[config.mk]
export PLATFORM = ihp-sg13g2
export DESIGN_NAME = fft_input_buffer
export DESIGN_NICKNAME = d
export VERILOG_FILES = /design/src/rtl/fft_pkg.sv /design/src/rtl/fft_sample_ram.sv /design/src/rtl/fft_input_buffer.sv
export SDC_FILE = /design/constraint.sdc
export NUM_CORES = 1
export LEC_CHECK = 0
export BUFFER_PORTS_ARGS = -buffer_cell sg13g2_buf_2
export CAP_MARGIN = 20
export CORE_MARGIN = 24
export CORE_UTILIZATION = 42
export DETAILED_ROUTE_END_ITERATION = 6
export SLEW_MARGIN = 10
export SYNTH_ARGS = -nofsm -noshare
export SYNTH_HDL_FRONTEND = slang
export SYNTH_SLANG_ARGS = --single-unit
[constraint.sdc]
create_clock -name i_clk -period 12.27 [get_ports i_clk]
set_clock_uncertainty 0.15 [all_clocks]
set_input_delay 0.6135 -clock i_clk [delete_from_list [all_inputs] [get_ports i_clk]]
set_output_delay 0.6135 -clock i_clk [all_outputs]
set_load 0.01 [all_outputs]
[src/rtl/fft_pkg.sv]
// Shared frame geometry, input-path state encoding and the bit-reverse helper
// used by the FFT input buffer.
package fft_pkg;

  localparam int FFT_STAGE = 4;
  localparam int ADDR_W    = FFT_STAGE;
  localparam int N_POINTS  = 1 << FFT_STAGE;

  typedef enum logic [1:0] {
    S_LO   = 2'd0,
    S_HI   = 2'd1,
    S_FULL = 2'd2
  } state_t;

  // Mirrors the index bits; used to place samples in decimation-in-time order.
  function automatic logic [ADDR_W-1:0] bit_reverse(input logic [ADDR_W-1:0] value);
    logic [ADDR_W-1:0] result;
    result = '0;
    for (int i = 0; i < ADDR_W; i++) begin
      result[i] = value[ADDR_W-1-i];
    end
    return result;
  endfunction

endpackage

[src/rtl/fft_sample_ram.sv]
// N x WORD_SIZE sample register file: one synchronous write port, one registered
// read port, whole array cleared by the asynchronous reset.
module fft_sample_ram #(
  parameter int WORD_SIZE = 16,
  parameter int STAGE     = 4
) (
  input  logic                 i_clk,
  input  logic                 i_rst,
  input  logic                 i_wr_en,
  input  logic [STAGE-1:0]     i_wr_addr,
  input  logic [WORD_SIZE-1:0] i_wr_data,
  input  logic [STAGE-1:0]     i_rd_addr,
  output logic [WORD_SIZE-1:0] o_rd_data
);

  localparam int DEPTH = 1 << STAGE;

  logic [WORD_SIZE-1:0] mem [DEPTH];

  // NOTE: the array sits in the reset branch because a reset must leave every
  // sample at zero; this rules out mapping the buffer onto a RAM macro.
  always_ff @(posedge i_clk or posedge i_rst) begin
    if (i_rst) begin
      for (int i = 0; i < DEPTH; i++) begin
        mem[i] <= '0;
      end
      o_rd_data <= '0;
    end else begin
      if (i_wr_en) begin
        mem[i_wr_addr] <= i_wr_data;
      end
      // NOTE: non-blocking updates make a same-address read return the old word.
      o_rd_data <= mem[i_rd_addr];
    end
  end

endmodule

[src/rtl/fft_input_buffer.sv]
// Pairs UART bytes into signed samples (low byte first) and holds one frame for
// the FFT core. Define FFT_INPUT_BITREV_EN to store samples in bit-reversed order.
module fft_input_buffer
  import fft_pkg::*;
#(
  parameter int WORD_SIZE   = 16,
  parameter int DATA_LENGTH = 8,
  parameter int FRACTION    = 8,
  parameter int STAGE       = FFT_STAGE
) (
  input  logic                   i_clk,
  input  logic                   i_rst,
  input  logic [DATA_LENGTH-1:0] i_byte,
  input  logic                   i_byte_valid,
  input  logic                   i_byte_error,
  input  logic                   i_frame_ack,
  input  logic [STAGE-1:0]       i_rd_addr,
  output logic [WORD_SIZE-1:0]   o_rd_data,
  output logic                   o_frame_ready,
  output logic                   o_overflow
);

  // Catch parameter sets the datapath cannot represent.
  if (WORD_SIZE != 2 * DATA_LENGTH) begin : g_bad_word_size
    $error("WORD_SIZE must equal 2*DATA_LENGTH");
  end
  if (STAGE != ADDR_W) begin : g_bad_stage
    $error("STAGE must match fft_pkg::ADDR_W");
  end
  if (FRACTION > WORD_SIZE) begin : g_bad_fraction
    $error("FRACTION cannot exceed WORD_SIZE");
  end

  localparam logic [STAGE-1:0] LAST_IDX = '1;

  state_t                 state;
  logic [STAGE-1:0]       idx;
  logic [DATA_LENGTH-1:0] lo_byte;
  logic [STAGE-1:0]       wr_addr;
  logic                   wr_en;
  logic [WORD_SIZE-1:0]   wr_data;

  // A coincident framing error always kills the byte.
  assign wr_en   = (state == S_HI) && i_byte_valid && !i_byte_error;
  assign wr_data = {i_byte, lo_byte};

`ifdef FFT_INPUT_BITREV_EN
  assign wr_addr = bit_reverse(idx);
`else
  assign wr_addr = idx;
`endif

  always_ff @(posedge i_clk or posedge i_rst) begin
    if (i_rst) begin
      state         <= S_LO;
      idx           <= '0;
      lo_byte       <= '0;
      o_frame_ready <= 1'b0;
      o_overflow    <= 1'b0;
    end else begin
      o_overflow <= 1'b0;
      unique case (state)
        S_LO: begin
          if (i_byte_valid && !i_byte_error) begin
            lo_byte <= i_byte;
            state   <= S_HI;
          end
        end
        S_HI: begin
          if (i_byte_error) begin
            state <= S_LO;
          end else if (i_byte_valid) begin
            if (idx == LAST_IDX) begin
              state         <= S_FULL;
              o_frame_ready <= 1'b1;
            end else begin
              idx   <= idx + STAGE'(1);
              state <= S_LO;
            end
          end
        end
        S_FULL: begin
          // Every strobe while full is a dropped byte, error or not.
          o_overflow <= i_byte_valid;
          if (i_frame_ack) begin
            idx           <= '0;
            state         <= S_LO;
            o_frame_ready <= 1'b0;
          end
        end
        default: begin
          state <= S_LO;
        end
      endcase
    end
  end

  fft_sample_ram #(
    .WORD_SIZE (WORD_SIZE),
    .STAGE     (STAGE)
  ) u_ram (
    .i_clk     (i_clk),
    .i_rst     (i_rst),
    .i_wr_en   (wr_en),
    .i_wr_addr (wr_addr),
    .i_wr_data (wr_data),
    .i_rd_addr (i_rd_addr),
    .o_rd_data (o_rd_data)
  );

endmodule

Yosys cells after proc, flatten, opt, wreduce, memory -nomap -nowiden
Index checks and enable logic that the tools add are counted.
{ "word_totals": {"inputBits": 17, "elab_cells": 72, "out_inout_bits": 18, "reg_bits": 288} }
{ "classes": {"n_bitwise": 2, "eq_ne": 10, "order_cmp": 3, "mux": 23, "addsub": 1, "reduce_logical": 11} }
{ "ops": {"columns": ["operator", "count"], "rows": [
  ["$bwmux W256", 1],
  ["$bmux W16 S4", 1],
  ["$demux W16 S4", 1],
  ["$mux W16", 3],
  ["$mux W4", 4],
  ["$ge A5 B5 Y1 const B", 2],
  ["$mux W2", 5],
  ["$ne A2 B2 Y1 const B", 5],
  ["$not A4 Y5", 2],
  ["$reduce_and A5 Y1", 2],
  ["$pmux W4 S2", 1],
  ["$pmux W2 S3", 1],
  ["$lt A5 B1 Y1 const B", 1],
  ["$mux W1", 5],
  ["$add A4 B1 Y4 const B", 1],
  ["$eq A4 B4 Y1 const B", 1],
  ["$logic_and A1 B1 Y1", 4],
  ["$ne A3 B3 Y1 const B", 1],
  ["$reduce_and A3 Y1", 1],
  ["$eq A2 B1 Y1 const B", 1],
  ["$eq A2 B2 Y1 const B", 1],
  ["$logic_not A2 Y1", 1],
  ["$ne A2 B1 Y1 const B", 1],
  ["$pmux W1 S2", 1],
  ["other kinds (3)", 3]
]} }

Depth between registers and ports, before layout
Gate-level depths: netlist of run 1.
{ "depth": {"ltp_word": 6, "mapped_depth": 7, "depth_no_buf": 4} }

Cells and area by module
A second synthesis of run 1 with hierarchy kept.
{ "hier_totals": {"hier_cells": 811, "area_unflattened_um2": 23849.1} }
{ "modules_own_cells": {"columns": ["module", "instances", "cells_each", "area_each_um2", "seq_area_each_um2"], "rows": [
  ["fft_sample_ram", 1, 756, 22613.5, 13325.0],
  ["fft_input_buffer", 1, 55, 1235.6, 783.8]
]} }

Worst setup path before layout of run 1
Ideal clock, no wire load.
{ "synth_timing": {"path_type": "input to register", "from": "input port i_byte_valid", "to": "register u_ram.mem[48] in the netlist's numbering", "setup_slack_ns": 10.537, "path_stages": 7, "n_path_buf": 3, "arrival_time_ns": 1.461, "required_time_ns": 11.998, "setup_ns": 0.122, "cell_sequence": "buf_4 inv_1 or4_1 nor3_1 buf_2 buf_8 mux2_1"} }
{ "synth_between": {"elab_chain_len": 2} }
{ "synth_rtl": {"columns": ["element", "line", "text"], "rows": [
  ["start: declaration", "fft_input_buffer.sv:14", "input logic i_byte_valid,"],
  ["$logic_and A1 B1 Y1 (2 in a row)", "fft_input_buffer.sv:44", "assign wr_en = (state == S_HI) && i_byte_valid && !i_byte_error;"],
  ["end signal: indexed assignment", "fft_sample_ram.sv:30", "mem[i_wr_addr] <= i_wr_data;"],
  ["end: declaration", "fft_sample_ram.sv:18", "logic [WORD_SIZE-1:0] mem [DEPTH];"]
]} }
Every way passes these cells.
A chain may end at the register's enable or synchronous reset.

==> impl_metrics.prom, run 1 <==
# TYPE chip_impl_metric gauge
chip_impl_info{name="cts_tree",value="done"} 1
chip_impl_metric{name="mappedNetlistArea",unit="sq um"} 23550
chip_impl_metric{name="place.detailed.hpwl",unit="um"} 28980
chip_impl_metric{name="antenna_violations_before_repair",unit=""} 0
chip_impl_info{name="slowest_stage",value="sg13g2_buf_1"} 1
chip_impl_metric{name="worst-slew-pin-transition",unit="ns"} 0.8402
chip_impl_metric{name="wire_length_of_the_first_global_routing_pass",unit="um"} 61010
chip_impl_metric{name="report.final.hold_viol_count",unit=""} 0
chip_impl_metric{name="final.period_utilization",unit="%"} 22.21
chip_impl_metric{name="grtUsageTotal",unit="%"} 6.569
chip_impl_metric{name="avgRoutedWirePerCell",unit="um"} 42.72
chip_impl_metric{name="dpl_worst_slack",unit="ns"} 9.252
chip_impl_metric{name="antenna_cells",unit=""} 0
chip_impl_metric{name="design.portCount",unit=""} 35
chip_impl_metric{name="num_vias",unit=""} 7037
chip_impl_metric{name="drv_cap",unit=""} 0
chip_impl_info{name="rr_startpoint",value="state[1]"} 1
chip_impl_metric{name="clock_tree.htree_level_count",unit=""} 3
chip_impl_metric{name="drt_iter0_markers",unit=""} 230
chip_impl_metric{name="post_layout_min_period",unit="ns"} 2.725
chip_impl_metric{name="timing.final.ws_setup",unit="ns"} 9.545
chip_impl_metric{name="yosysWarnings",unit=""} 1
chip_impl_metric{name="grt_overflow_total",unit=""} 0
chip_impl_metric{name="post_cts_hold_buffer_count",unit=""} 0
chip_impl_metric{name="post-cts-setup-buffer-count",unit=""} 0
chip_impl_info{name="status",value="complete, no violations"} 1
chip_impl_metric{name="grt_start_max_net_pins",unit=""} 9
chip_impl_metric{name="number_of_flip_flops_and_latches_in_the_synthesized_netlist",unit=""} 288
chip_impl_info{name="mostFrequentLayoutCells",value="288 x sg13g2_dfrbpq_1, 252 x sg13g2_mux2_1, 139 x sg13g2_buf_1, 64 x sg13g2_mux4_1, 40 x sg13g2_buf_16"} 1
chip_impl_metric{name="start_util",unit="%"} 43.15
chip_impl_info{name="timing.critical_path.from",value="i_rst"} 1
chip_impl_info{name="hold_start",value="o_frame_ready"} 1
chip_impl_metric{name="syn-mean-instance-area",unit="sq um"} 28.85
chip_impl_info{name="rsz_0062_raised_after_global_routing",value="false"} 1
chip_impl_metric{name="dieArea",unit="sq um"} 81090
chip_impl_metric{name="maxClockFrequency",unit="MHz"} 366.9
chip_impl_metric{name="postSynthNetCount",unit=""} 833
chip_impl_info{name="path_cells",value="buf_2 > inv_1 > buf_1 > buf_1 > buf_1 > buf_1 > buf_1 > buf_1 > buf_1 > buf_1"} 1
chip_impl_metric{name="critical_path_buf_inv_count",unit=""} 10
chip_impl_metric{name="chipHeight",unit="um"} 284.8
chip_impl_metric{name="post_route_wl",unit="um"} 40460
chip_impl_metric{name="tritoncts_num_sinks",unit=""} 288
chip_impl_metric{name="critPathMaxStageDelay",unit="ns"} 0.26
chip_impl_metric{name="totalNegativeSetupSlack",unit="ns"} 0
chip_impl_info{name="critPathLaunchType",value="input port"} 1
chip_impl_metric{name="vdd.ir_drop.worst",unit="mV"} 1.311
chip_impl_metric{name="drv_fanout",unit=""} 0
chip_impl_metric{name="utilization_of_the_core_after_routing",unit="%"} 47.17
chip_impl_metric{name="powerDensity",unit="nW/um^2"} 105.1
chip_impl_metric{name="clockBufferDepth",unit=""} 3
chip_impl_metric{name="cp.arrival",unit="ns"} 2.70
chip_impl_info{name="cp-end-kind",value="asynchronous set/reset pin"} 1
chip_impl_metric{name="cts_resized",unit=""} 0
chip_impl_info{name="timing_worst_setup_path_type",value="input port to asynchronous set/reset pin"} 1
chip_impl_metric{name="required",unit="ns"} 12.24
chip_impl_metric{name="static-leakage-power",unit="uW"} 1.991
chip_impl_info{name="path_delay_family",value="buffers and inverters"} 1
chip_impl_metric{name="antenna_left",unit=""} 0
chip_impl_metric{name="num-nets-final",unit=""} 962
chip_impl_info{name="final_common_cell",value="sg13g2_dfrbpq_1"} 1
chip_impl_metric{name="viasPerCell",unit=""} 7.431
chip_impl_info{name="timing.critical_path.mode_cell",value="sg13g2_buf_1"} 1
chip_impl_info{name="root_buffer",value="sg13g2_buf_8"} 1
chip_impl_metric{name="clk_latency",unit="ns"} 0.31
chip_impl_metric{name="finalWeightedCongestion",unit=""} 0.4673
chip_impl_metric{name="slew-limit-headroom",unit="%"} 66.49
chip_impl_metric{name="drt_pass1_iterations",unit=""} 4
chip_impl_metric{name="die_w",unit="um"} 284.8
chip_impl_info{name="synthFlopType",value="sg13g2_dfrbpq_1"} 1
chip_impl_metric{name="grt_pass1_vias",unit=""} 7899
chip_impl_metric{name="path_clk_slew",unit="ns"} 0.03
chip_impl_metric{name="syn-instance-count",unit=""} 816
chip_impl_metric{name="n_fill_cell",unit=""} 2892
chip_impl_metric{name="final_layout_size_suffix_gt1_share",unit="%"} 10.67
chip_impl_metric{name="area_growth",unit="%"} 9.317
chip_impl_info{name="hold_path_class",value="flip-flop to flip-flop"} 1
chip_impl_metric{name="synth_cell_type_count",unit=""} 30
chip_impl_metric{name="finalSetupViolCount",unit=""} 0
chip_impl_metric{name="placement_rows",unit=""} 61
chip_impl_metric{name="cts_buffers",unit=""} 45
chip_impl_metric{name="critPathMaxFanout",unit=""} 8
chip_impl_metric{name="final_max_slew_viol_count",unit=""} 0
chip_impl_metric{name="drt_drc_violations_left",unit=""} 0
chip_impl_metric{name="io_buffer_count",unit=""} 34
chip_impl_metric{name="core_area",unit="sq um"} 54560
chip_impl_metric{name="nWellTaps",unit=""} 0
chip_impl_metric{name="seq_area_frac_synth",unit="%"} 59.92
## registers in the layout (all words and copies together) (netlist names)
register and flops:
idx 4, lo_byte 8, o_frame_ready 1, o_overflow 1, state 2, u_ram.mem 256, u_ram.o_rd_data 16
## worst min-delay path: stages (launching register included)
cell and delay (ns):
sg13g2_dfrbpq_1 0.18, sg13g2_nand2_1 0.04, sg13g2_o21ai_1 0.04
## kinds of logic after synthesis
family                    synth area share (%)
AOI/OAI and AO/OA                        1.775
DFF                                      59.92
and+or+nand+nor                          2.420
xor gates and xnor gates               0.06165
muxes                                    30.79
buffers and inverters                    5.025
## final cells by class
class | instances | area [sq um] | share of cell area, %
timing repair buffer | 173 | 1317 | 5.118
inverter | 6 | 32.66 | 0.1269
clock buffer | 49 | 2027 | 7.874
multi-input combinational | 431 | 8254 | 32.07
sequential | 288 | 14110 | 54.81
## path summary, 6_finish.rpt
kind | end | slack, ns | cells past startpoint
max in group i_clk | u_ram.o_rd_data[12] | 9.92 | 8
worst min-delay path | o_frame_ready | 0.14 | 2
worst min register to register | o_frame_ready | 0.14 | 2
worst max-delay path | u_ram.o_rd_data[9] | 9.54 | 10
min in group asynchronous | u_ram.mem[175] | 0.43 | 2
worst max register to register | u_ram.mem[94] | 10.15 | 6
## metal layers
layer | track usage, % | wire length, um
Metal2 | 15.37 | 20840
Metal3 | 11.28 | 19210
Metal4 | 0 | 401
Metal5 | 0 | 0
## report_power, final
| part | internal (uW) | total (uW) | switching, uW |
|---|---|---|---|
| Clock | 526 | 800 | 273 |
| Sequential | 1560 | 1640 | 72.2 |
| Combinational | 170 | 271 | 101 |
## Yosys cell counts, types with 2 or more instances
cell type        number  share of area (%)
sg13g2_nand2_1       21               0.65
sg13g2_buf_1         46                1.4
sg13g2_dfrbpq_1     288                 60
sg13g2_nor2_2         2              0.092
sg13g2_buf_16         5               0.96
sg13g2_nand4_1        5               0.23
sg13g2_or2_1          3               0.12
sg13g2_buf_8         10                1.0
sg13g2_a22oi_1       33                1.5
sg13g2_nand3b_1       3               0.16
sg13g2_buf_4         15               0.92
sg13g2_o21ai_1        5               0.19
sg13g2_nand2b_1       3               0.12
sg13g2_inv_1          6               0.14
sg13g2_buf_2         15               0.58
sg13g2_mux4_1        64                 10
sg13g2_mux2_2        12                1.0
sg13g2_nor2b_1        3               0.12
sg13g2_nor2_1        10               0.31
sg13g2_nor3_1         2              0.077
sg13g2_nand3_1        3               0.12
sg13g2_and2_1         3               0.12
sg13g2_mux2_1       252                 19
## stage by stage
step / area (sq um) / hold WS, ns / instances / total power (uW)
3_3_place_gp: 23710 / 0.1282 / 898 / 1914
4_1_cts: 25740 / 0.1468 / 947 / 2714
5_1_grt: 25740 / 0.1723 / 947 / 2782
6_report: 25740 / 0.1395 / 947 / 2706
2_1_floorplan: 23550 / 0.1372 / 816 / 1862
3_5_place_dp: 23710 / 0.1440 / 898 / 1919
Note: power is estimated with default switching activity, not from simulation.
==> run 2, diff against run 1 <==
clock period = 2.55 ns   (was 12.27 ns; I/O delays follow)
==> impl_metrics.prom, run 2 (synthesis gave the netlist of run 1 again) <==
# TYPE chip_impl_metric gauge
chip_impl_info{name="mostFrequentLayoutCells",value="288 x sg13g2_dfrbpq_1, 252 x sg13g2_mux2_1, 136 x sg13g2_buf_1, 64 x sg13g2_mux4_1, 46 x sg13g2_buf_2"} 1
chip_impl_info{name="root_buffer",value="sg13g2_buf_8"} 1
chip_impl_metric{name="metal3WireLength",unit="um"} 20380
chip_impl_metric{name="design.portCount",unit=""} 35
chip_impl_metric{name="area_growth",unit="%"} 10.83
chip_impl_metric{name="ff_latch_area",unit="sq um"} 14110
chip_impl_metric{name="cts_resized",unit=""} 0
chip_impl_metric{name="power.clock.fraction",unit="%"} 29.5
chip_impl_metric{name="avgRoutedWirePerCell",unit="um"} 43.17
chip_impl_metric{name="grtUsageTotal",unit="%"} 6.815
chip_impl_metric{name="drt_iter0_markers",unit=""} 246
chip_impl_metric{name="drt_pass1_iterations",unit=""} 4
chip_impl_metric{name="vdd.ir_drop.worst",unit="mV"} 12.00
chip_impl_metric{name="routed-wl-metal4",unit="um"} 193
chip_impl_metric{name="finalSetupViolCount",unit=""} 0
chip_impl_metric{name="post_layout_min_period",unit="ns"} 1.879
chip_impl_metric{name="critical_path_buf_inv_count",unit=""} 4
chip_impl_metric{name="clock_tree.htree_level_count",unit=""} 3
chip_impl_metric{name="clk_latency",unit="ns"} 0.31
chip_impl_metric{name="slew-limit-headroom",unit="%"} 78.41
chip_impl_metric{name="p_sw",unit="uW"} 2170
chip_impl_metric{name="cp.arrival",unit="ns"} 1.92
chip_impl_info{name="path_delay_family",value="buffers and inverters"} 1
chip_impl_metric{name="clockBufferDepth",unit=""} 3
chip_impl_info{name="top_regs",value="u_ram.mem: 256 flops, u_ram.o_rd_data: 16 flops, lo_byte: 8 flops"} 1
chip_impl_metric{name="grt_pass1_vias",unit=""} 8005
chip_impl_metric{name="path_clk_slew",unit="ns"} 0.03
chip_impl_info{name="top_layer_used",value="Metal4"} 1
chip_impl_metric{name="post-cts-setup-buffer-count",unit=""} 0
chip_impl_metric{name="die_w",unit="um"} 284.8
chip_impl_metric{name="num-nets-final",unit=""} 987
chip_impl_metric{name="dieArea",unit="sq um"} 81090
chip_impl_info{name="status",value="complete, no violations"} 1
chip_impl_metric{name="wire_length_of_the_first_global_routing_pass",unit="um"} 62680
chip_impl_metric{name="drt-metal2-wl",unit="um"} 21400
chip_impl_metric{name="drv_fanout",unit=""} 0
chip_impl_info{name="timing_worst_setup_path_type",value="input port to flip-flop"} 1
chip_impl_metric{name="chipHeight",unit="um"} 284.8
chip_impl_metric{name="placement_rows",unit=""} 61
chip_impl_info{name="final_common_cell",value="sg13g2_dfrbpq_1"} 1
chip_impl_metric{name="post_cts_hold_buffer_count",unit=""} 13
chip_impl_info{name="register_containing_the_most_flip_flops_in_the_final_layout",value="u_ram.mem"} 1
chip_impl_info{name="path_cells",value="dlygate4sd3_1 > buf_2 > inv_1 > or4_1 > nor3_1 > buf_2 > mux2_1"} 1
chip_impl_metric{name="drt_drc_violations_left",unit=""} 0
chip_impl_metric{name="p_int",unit="uW"} 10880
chip_impl_metric{name="grt_overflow_total",unit=""} 0
chip_impl_info{name="timing.critical_path.mode_cell",value="sg13g2_buf_2"} 1
chip_impl_metric{name="drv_cap",unit=""} 0
chip_impl_metric{name="required",unit="ns"} 2.59
chip_impl_metric{name="final.period_utilization",unit="%"} 73.69
chip_impl_metric{name="antenna_cells",unit=""} 0
chip_impl_metric{name="report.final.hold_viol_count",unit=""} 0
chip_impl_metric{name="antenna_left",unit=""} 0
chip_impl_metric{name="num_vias",unit=""} 7046
chip_impl_metric{name="largest_register_ff_count",unit=""} 256
chip_impl_metric{name="nWellTaps",unit=""} 0
chip_impl_metric{name="finalPower",unit="uW"} 13050
chip_impl_info{name="cp-end-kind",value="flip-flop"} 1
chip_impl_info{name="cts_tree",value="done"} 1
chip_impl_metric{name="finalWeightedCongestion",unit=""} 0.4668
chip_impl_metric{name="final_max_slew_viol_count",unit=""} 0
chip_impl_info{name="hold_path_class",value="input port to flip-flop"} 1
chip_impl_metric{name="power.combinational.fraction",unit="%"} 10.2
chip_impl_metric{name="p_seq_share",unit="%"} 60.3
chip_impl_metric{name="critPathMaxFanout",unit=""} 8
chip_impl_metric{name="powerDensity",unit="nW/um^2"} 500.1
chip_impl_info{name="rsz_0062_raised_after_global_routing",value="false"} 1
chip_impl_metric{name="p_sw_share",unit="%"} 16.63
chip_impl_info{name="slowest_stage",value="sg13g2_nor3_1"} 1
chip_impl_metric{name="tritoncts_num_sinks",unit=""} 288
chip_impl_metric{name="worst-slew-pin-transition",unit="ns"} 0.5413
chip_impl_metric{name="antenna_violations_before_repair",unit=""} 0
chip_impl_metric{name="maxClockFrequency",unit="MHz"} 532.2
chip_impl_metric{name="viasPerCell",unit=""} 7.249
chip_impl_metric{name="cts_buffers",unit=""} 45
chip_impl_metric{name="start_util",unit="%"} 43.15
chip_impl_metric{name="critPathMaxStageDelay",unit="ns"} 0.44
chip_impl_metric{name="post_route_wl",unit="um"} 41960
chip_impl_metric{name="totalNegativeSetupSlack",unit="ns"} 0
chip_impl_metric{name="n_fill_cell",unit=""} 2853
chip_impl_metric{name="core_area",unit="sq um"} 54560
chip_impl_metric{name="io_buffer_count",unit=""} 34
chip_impl_metric{name="static-leakage-power",unit="uW"} 1.984
chip_impl_metric{name="grt_start_max_net_pins",unit=""} 9
chip_impl_metric{name="multiInputGateArea",unit="sq um"} 8254
chip_impl_metric{name="final_layout_size_suffix_gt1_share",unit="%"} 12.04
chip_impl_metric{name="place.detailed.hpwl",unit="um"} 29770
chip_impl_info{name="critPathLaunchType",value="input port"} 1
run 2: cell count changes in the layout (fill, tap and decap cells not counted):
cell | before | now
sg13g2_buf_4 | 0 | 2
sg13g2_buf_1 | 139 | 136
sg13g2_buf_8 | 9 | 10
sg13g2_buf_2 | 34 | 46
sg13g2_dlygate4sd3_1 | 0 | 13
sg13g2_inv_1 | 6 | 5
sg13g2_inv_4 | 0 | 1
run 2: stage by stage:
| step | instances | util (%) | worst slack (ns) | cell area, sq um | hold WS [ns] |
|---|---|---|---|---|---|
| 2_1_floorplan | 816 | - | 0.8062 | 23550 | 0.04640 |
| 3_3_place_gp | 910 | 43.72 | 0.7336 | 23860 | 0.1342 |
| 3_5_place_dp | 910 | 43.72 | 0.6952 | 23860 | 0.1322 |
| 4_1_cts | 972 | 47.83 | 0.6665 | 26100 | 0.009855 |
| 5_1_grt | 972 | 47.83 | 0.5503 | 26100 | 0.003045 |
| 6_report | 972 | 47.83 | 0.6708 | 26100 | 0.03838 |
run 2: power groups by stage:
stage / registers, uW / clock network, uW / logic, uW
2_1_floorplan: 7800 / 0 / 1070
3_3_place_gp: 7920 / 0 / 1310
3_5_place_dp: 7920 / 0 / 1320
4_1_cts: 7870 / 3860 / 1340
5_1_grt: 7950 / 4020 / 1440
6_report: 7870 / 3850 / 1330
run 2: final timing paths:
kind                                from  depth (start not counted)  slack [ns]                  to
setup / recovery            i_byte_valid                          7        0.67       u_ram.mem[52]
hold / removal              i_rd_addr[3]                          4        0.04  u_ram.o_rd_data[3]
setup reg to reg                state[0]                          5        0.70       u_ram.mem[93]
hold reg to reg            o_frame_ready                          2        0.15       o_frame_ready
max in group asynchronous          i_rst                          6        1.47      u_ram.mem[227]
min in group asynchronous          i_rst                          3        0.08      u_ram.mem[148]
run 2: area by class of cell:
class / instances / share of cell area, %
Timing Repair Buffer: 198 / 6.396
Clock buffer: 49 / 7.766
Inverter: 6 / 0.1460
Sequential cell: 288 / 54.06
Multi-Input combinational cell: 431 / 31.63
run 2: worst reg2reg max path, stage delays in order, from the launching register on:
cell and delay (ns):
sg13g2_dfrbpq_1 0.24, sg13g2_nor2b_2 0.15, sg13g2_nand4_1 0.26, sg13g2_nor2_1 0.45, sg13g2_buf_2 0.27, sg13g2_mux2_2 0.21
run 2: metal layers:
| metal | GRT usage, % | vias to the layer above |
|---|---|---|
| Metal1 | - | 3598 |
| Metal2 | 15.66 | 3410 |
| Metal3 | 11.92 | 38 |
| Metal4 | 0 | 0 |
| Metal5 | 0 | - |
==> run 3, diff against run 2 <==
ABC_AREA = 1   (was not set)
clock period = 1.6 ns   (was 2.55 ns; I/O delays follow)
==> impl_metrics.prom, run 3 <==
# TYPE chip_impl_metric gauge
chip_impl_info{name="synth_area_leader_cell",value="sg13g2_dfrbpq_1"} 1
chip_impl_metric{name="clockBufferDepth",unit=""} 3
chip_impl_info{name="critPathLaunchType",value="flip-flop"} 1
chip_impl_metric{name="n_fill_cell",unit=""} 3851
chip_impl_metric{name="place.detailed.hpwl",unit="um"} 48190
chip_impl_info{name="cp-end-kind",value="flip-flop"} 1
chip_impl_metric{name="area_growth",unit="%"} 14.26
chip_impl_metric{name="worst-slew-pin-transition",unit="ns"} 0.4156
chip_impl_metric{name="syn-instance-count",unit=""} 1913
chip_impl_metric{name="viasPerCell",unit=""} 6.247
chip_impl_metric{name="grtUsageTotal",unit="%"} 8.822
chip_impl_metric{name="final_layout_size_suffix_gt1_share",unit="%"} 14.65
chip_impl_metric{name="yosysWarnings",unit=""} 1
chip_impl_metric{name="maxClockFrequency",unit="MHz"} 652.6
chip_impl_metric{name="grt_overflow_total",unit=""} 0
chip_impl_metric{name="finalWeightedCongestion",unit=""} 0.4857
chip_impl_metric{name="num-nets-final",unit=""} 2200
chip_impl_metric{name="post_route_wl",unit="um"} 63090
chip_impl_metric{name="tritoncts_num_sinks",unit=""} 288
chip_impl_metric{name="antenna_left",unit=""} 0
chip_impl_metric{name="start_util",unit="%"} 42.77
chip_impl_metric{name="drt_iter0_markers",unit=""} 854
chip_impl_info{name="synth.most_common_cell",value="sg13g2_nand2_1"} 1
chip_impl_metric{name="mappedNetlistArea",unit="sq um"} 27920
chip_impl_metric{name="grt_pass1_vias",unit=""} 13860
chip_impl_metric{name="largest_register_ff_count",unit=""} 256
chip_impl_metric{name="totalNegativeSetupSlack",unit="ns"} 0
chip_impl_metric{name="drt_drc_violations_left",unit=""} 0
chip_impl_metric{name="io_buffer_count",unit=""} 34
chip_impl_info{name="synth_top_cells_by_area",value="sg13g2_dfrbpq_1 51%, sg13g2_nand2_1 16%, sg13g2_nand3_1 6.2%, sg13g2_nand4_1 5.0%, sg13g2_nand2_2 4.9%"} 1
chip_impl_metric{name="fin_area",unit="sq um"} 31900
chip_impl_metric{name="final.period_utilization",unit="%"} 95.76
chip_impl_info{name="status",value="complete, no violations"} 1
chip_impl_info{name="timing_worst_setup_path_type",value="flip-flop to flip-flop"} 1
chip_impl_metric{name="antenna_violations_before_repair",unit=""} 0
chip_impl_metric{name="clk_latency",unit="ns"} 0.31
chip_impl_metric{name="chipHeight",unit="um"} 305.8
chip_impl_metric{name="post_layout_min_period",unit="ns"} 1.532
chip_impl_metric{name="num_vias",unit=""} 13650
chip_impl_metric{name="cts_buffers",unit=""} 45
chip_impl_metric{name="dpl_worst_slack",unit="ns"} -0.1096
chip_impl_metric{name="final_cell_count_no_fill",unit=""} 2185
chip_impl_info{name="final_common_cell",value="sg13g2_nand2_1"} 1
chip_impl_metric{name="ff_latch_area",unit="sq um"} 14110
chip_impl_metric{name="path_clk_slew",unit="ns"} 0.03
chip_impl_metric{name="cp.arrival",unit="ns"} 1.57
chip_impl_metric{name="placement_rows",unit=""} 67
chip_impl_info{name="root_buffer",value="sg13g2_buf_8"} 1
chip_impl_metric{name="slew-limit-headroom",unit="%"} 83.42
chip_impl_metric{name="design.portCount",unit=""} 35
chip_impl_metric{name="finalSetupViolCount",unit=""} 0
chip_impl_info{name="rr_startpoint",value="idx[2]"} 1
chip_impl_metric{name="dpl-instance-area",unit="sq um"} 29520
chip_impl_metric{name="fraction_of_synthesized_cell_area_taken_by_the_top_area_cell_type",unit="%"} 50.53
chip_impl_metric{name="avgRoutedWirePerCell",unit="um"} 28.88
chip_impl_metric{name="required",unit="ns"} 1.64
chip_impl_metric{name="static-leakage-power",unit="uW"} 2.259
chip_impl_metric{name="die_w",unit="um"} 305.8
chip_impl_info{name="hold_path_class",value="input port to flip-flop"} 1
chip_impl_info{name="hold_start",value="i_byte_error"} 1
chip_impl_metric{name="vdd.ir_drop.worst",unit="mV"} 43.31
chip_impl_metric{name="syn-mean-instance-area",unit="sq um"} 14.59
chip_impl_metric{name="multiInputGateArea",unit="sq um"} 11390
chip_impl_metric{name="dieArea",unit="sq um"} 93530
chip_impl_metric{name="drt_pass1_iterations",unit=""} 5
chip_impl_metric{name="synth_cell_type_count",unit=""} 21
chip_impl_metric{name="placed_cells_incl_taps",unit=""} 2111
chip_impl_metric{name="postSynthNetCount",unit=""} 1930
chip_impl_metric{name="seq_area_frac_synth",unit="%"} 50.53
chip_impl_metric{name="critPathMaxFanout",unit=""} 7
chip_impl_metric{name="antenna_cells",unit=""} 0
chip_impl_info{name="register_containing_the_most_flip_flops_in_the_final_layout",value="u_ram.mem"} 1
chip_impl_info{name="cts_tree",value="done"} 1
chip_impl_metric{name="drv_fanout",unit=""} 0
chip_impl_metric{name="final_max_slew_viol_count",unit=""} 0
chip_impl_metric{name="nWellTaps",unit=""} 0
chip_impl_metric{name="number_of_flip_flops_and_latches_in_the_synthesized_netlist",unit=""} 288
chip_impl_metric{name="drv_cap",unit=""} 0
chip_impl_info{name="top_regs",value="u_ram.mem: 256 flops, u_ram.o_rd_data: 16 flops, lo_byte: 8 flops"} 1
chip_impl_metric{name="powerDensity",unit="nW/um^2"} 659.1
chip_impl_metric{name="timing.final.ws_setup",unit="ns"} 0.06777
chip_impl_metric{name="report.final.hold_viol_count",unit=""} 0
chip_impl_metric{name="core_area",unit="sq um"} 65280
chip_impl_info{name="synthFlopType",value="sg13g2_dfrbpq_1"} 1
chip_impl_info{name="timing.critical_path.from",value="idx[2]"} 1
chip_impl_metric{name="wire_length_of_the_first_global_routing_pass",unit="um"} 97650
chip_impl_info{name="yosys-top-cells-count",value="634 x sg13g2_nand2_1, 288 x sg13g2_dfrbpq_1, 190 x sg13g2_nand3_1"} 1
chip_impl_metric{name="grt_start_max_net_pins",unit=""} 9
chip_impl_metric{name="clock_tree.htree_level_count",unit=""} 3
chip_impl_info{name="mostFrequentLayoutCells",value="634 x sg13g2_nand2_1, 288 x sg13g2_dfrbpq_1, 257 x sg13g2_buf_1, 190 x sg13g2_nand3_1, 129 x sg13g2_nand4_1"} 1
[run 3: changes by cell type after synthesis, sizes merged, moves of 44 or more]
| cell | previous run | this run |
|---|---|---|
| mux2 | 264 | 0 |
| buf | 91 | 178 |
| nand2 | 22 | 759 |
| mux4 | 64 | 0 |
| inv | 6 | 117 |
| nand2b | 3 | 112 |
| nand4 | 5 | 129 |
| nor2 | 12 | 56 |
| nand3 | 3 | 190 |
[run 3: critical path: stages (launching register included)]
cell and delay (ns):
sg13g2_dfrbpq_1 0.32, sg13g2_inv_2 0.18, sg13g2_nor4_2 0.40, sg13g2_buf_2 0.25, sg13g2_nand2_2 0.07, sg13g2_nand2_2 0.03
[run 3: repair_timing]
item | CTS | global route
hold buffers | 15 | 0
hold endpoints to repair | 81 | 0
gates resized for setup | 0 | 5
pin swaps | 3 | 1
setup endpoints to repair | 87 | 177
setup buffers | 7 | 4
[run 3: cell type report]
class / instances / share of cell area, %
Timing Repair Buffer: 401 / 11.63
Sequential cell: 288 / 44.22
Clock buffer: 49 / 6.353
Inverter: 117 / 2.087
Multi-Input combinational cell: 1330 / 35.70
[run 3: layer usage]
metal / vias to the layer above / wire length (um) / GRT usage (%)
Metal5: - / 60 / 0
Metal4: 7 / 2603 / 0.3009
Metal3: 381 / 29200 / 14.88
Metal2: 6382 / 31230 / 20.67
Metal1: 6879 / - / -
[run 3: worst paths after layout]
kind                                  endpoint  slack [ns]  cells after the start
worst max register to register   u_ram.mem[50]        0.07                      5
worst min register to register  u_ram.mem[162]        0.13                      2
worst max-delay path             u_ram.mem[50]        0.07                      5
min in group asynchronous       u_ram.mem[251]        0.32                      4
max in group asynchronous        u_ram.mem[35]        0.46                      6
worst min-delay path                    idx[3]        0.05                      7
[run 3: cell families after synthesis]
family	count (synthesis)	share of synthesized area, %
buffers and inverters	295	8.669
AND/OR/NAND/NOR	1268	38.78
AO/OA/AOI/OAI	62	2.015
flip-flops	288	50.53
[run 3: power breakdown]
part | total [uW] | internal (uW) | switching, uW
combinational | 3100 | 1190 | 1910
clock | 6210 | 4030 | 2170
sequential | 11700 | 11300 | 425
[run 3: metrics by stage]
| stage | utilization [%] | total power, uW | hold slack (ns) |
|---|---|---|---|
| 5_1_grt | 48.87 | 21680 | 0.04998 |
| 3_3_place_gp | 45.22 | 14750 | 0.1022 |
| 2_1_floorplan | - | 13700 | 0.009679 |
| 6_report | 48.87 | 21030 | 0.04845 |
| 4_1_cts | 48.81 | 21000 | 0.01271 |
| 3_5_place_dp | 45.22 | 14820 | 0.1034 |
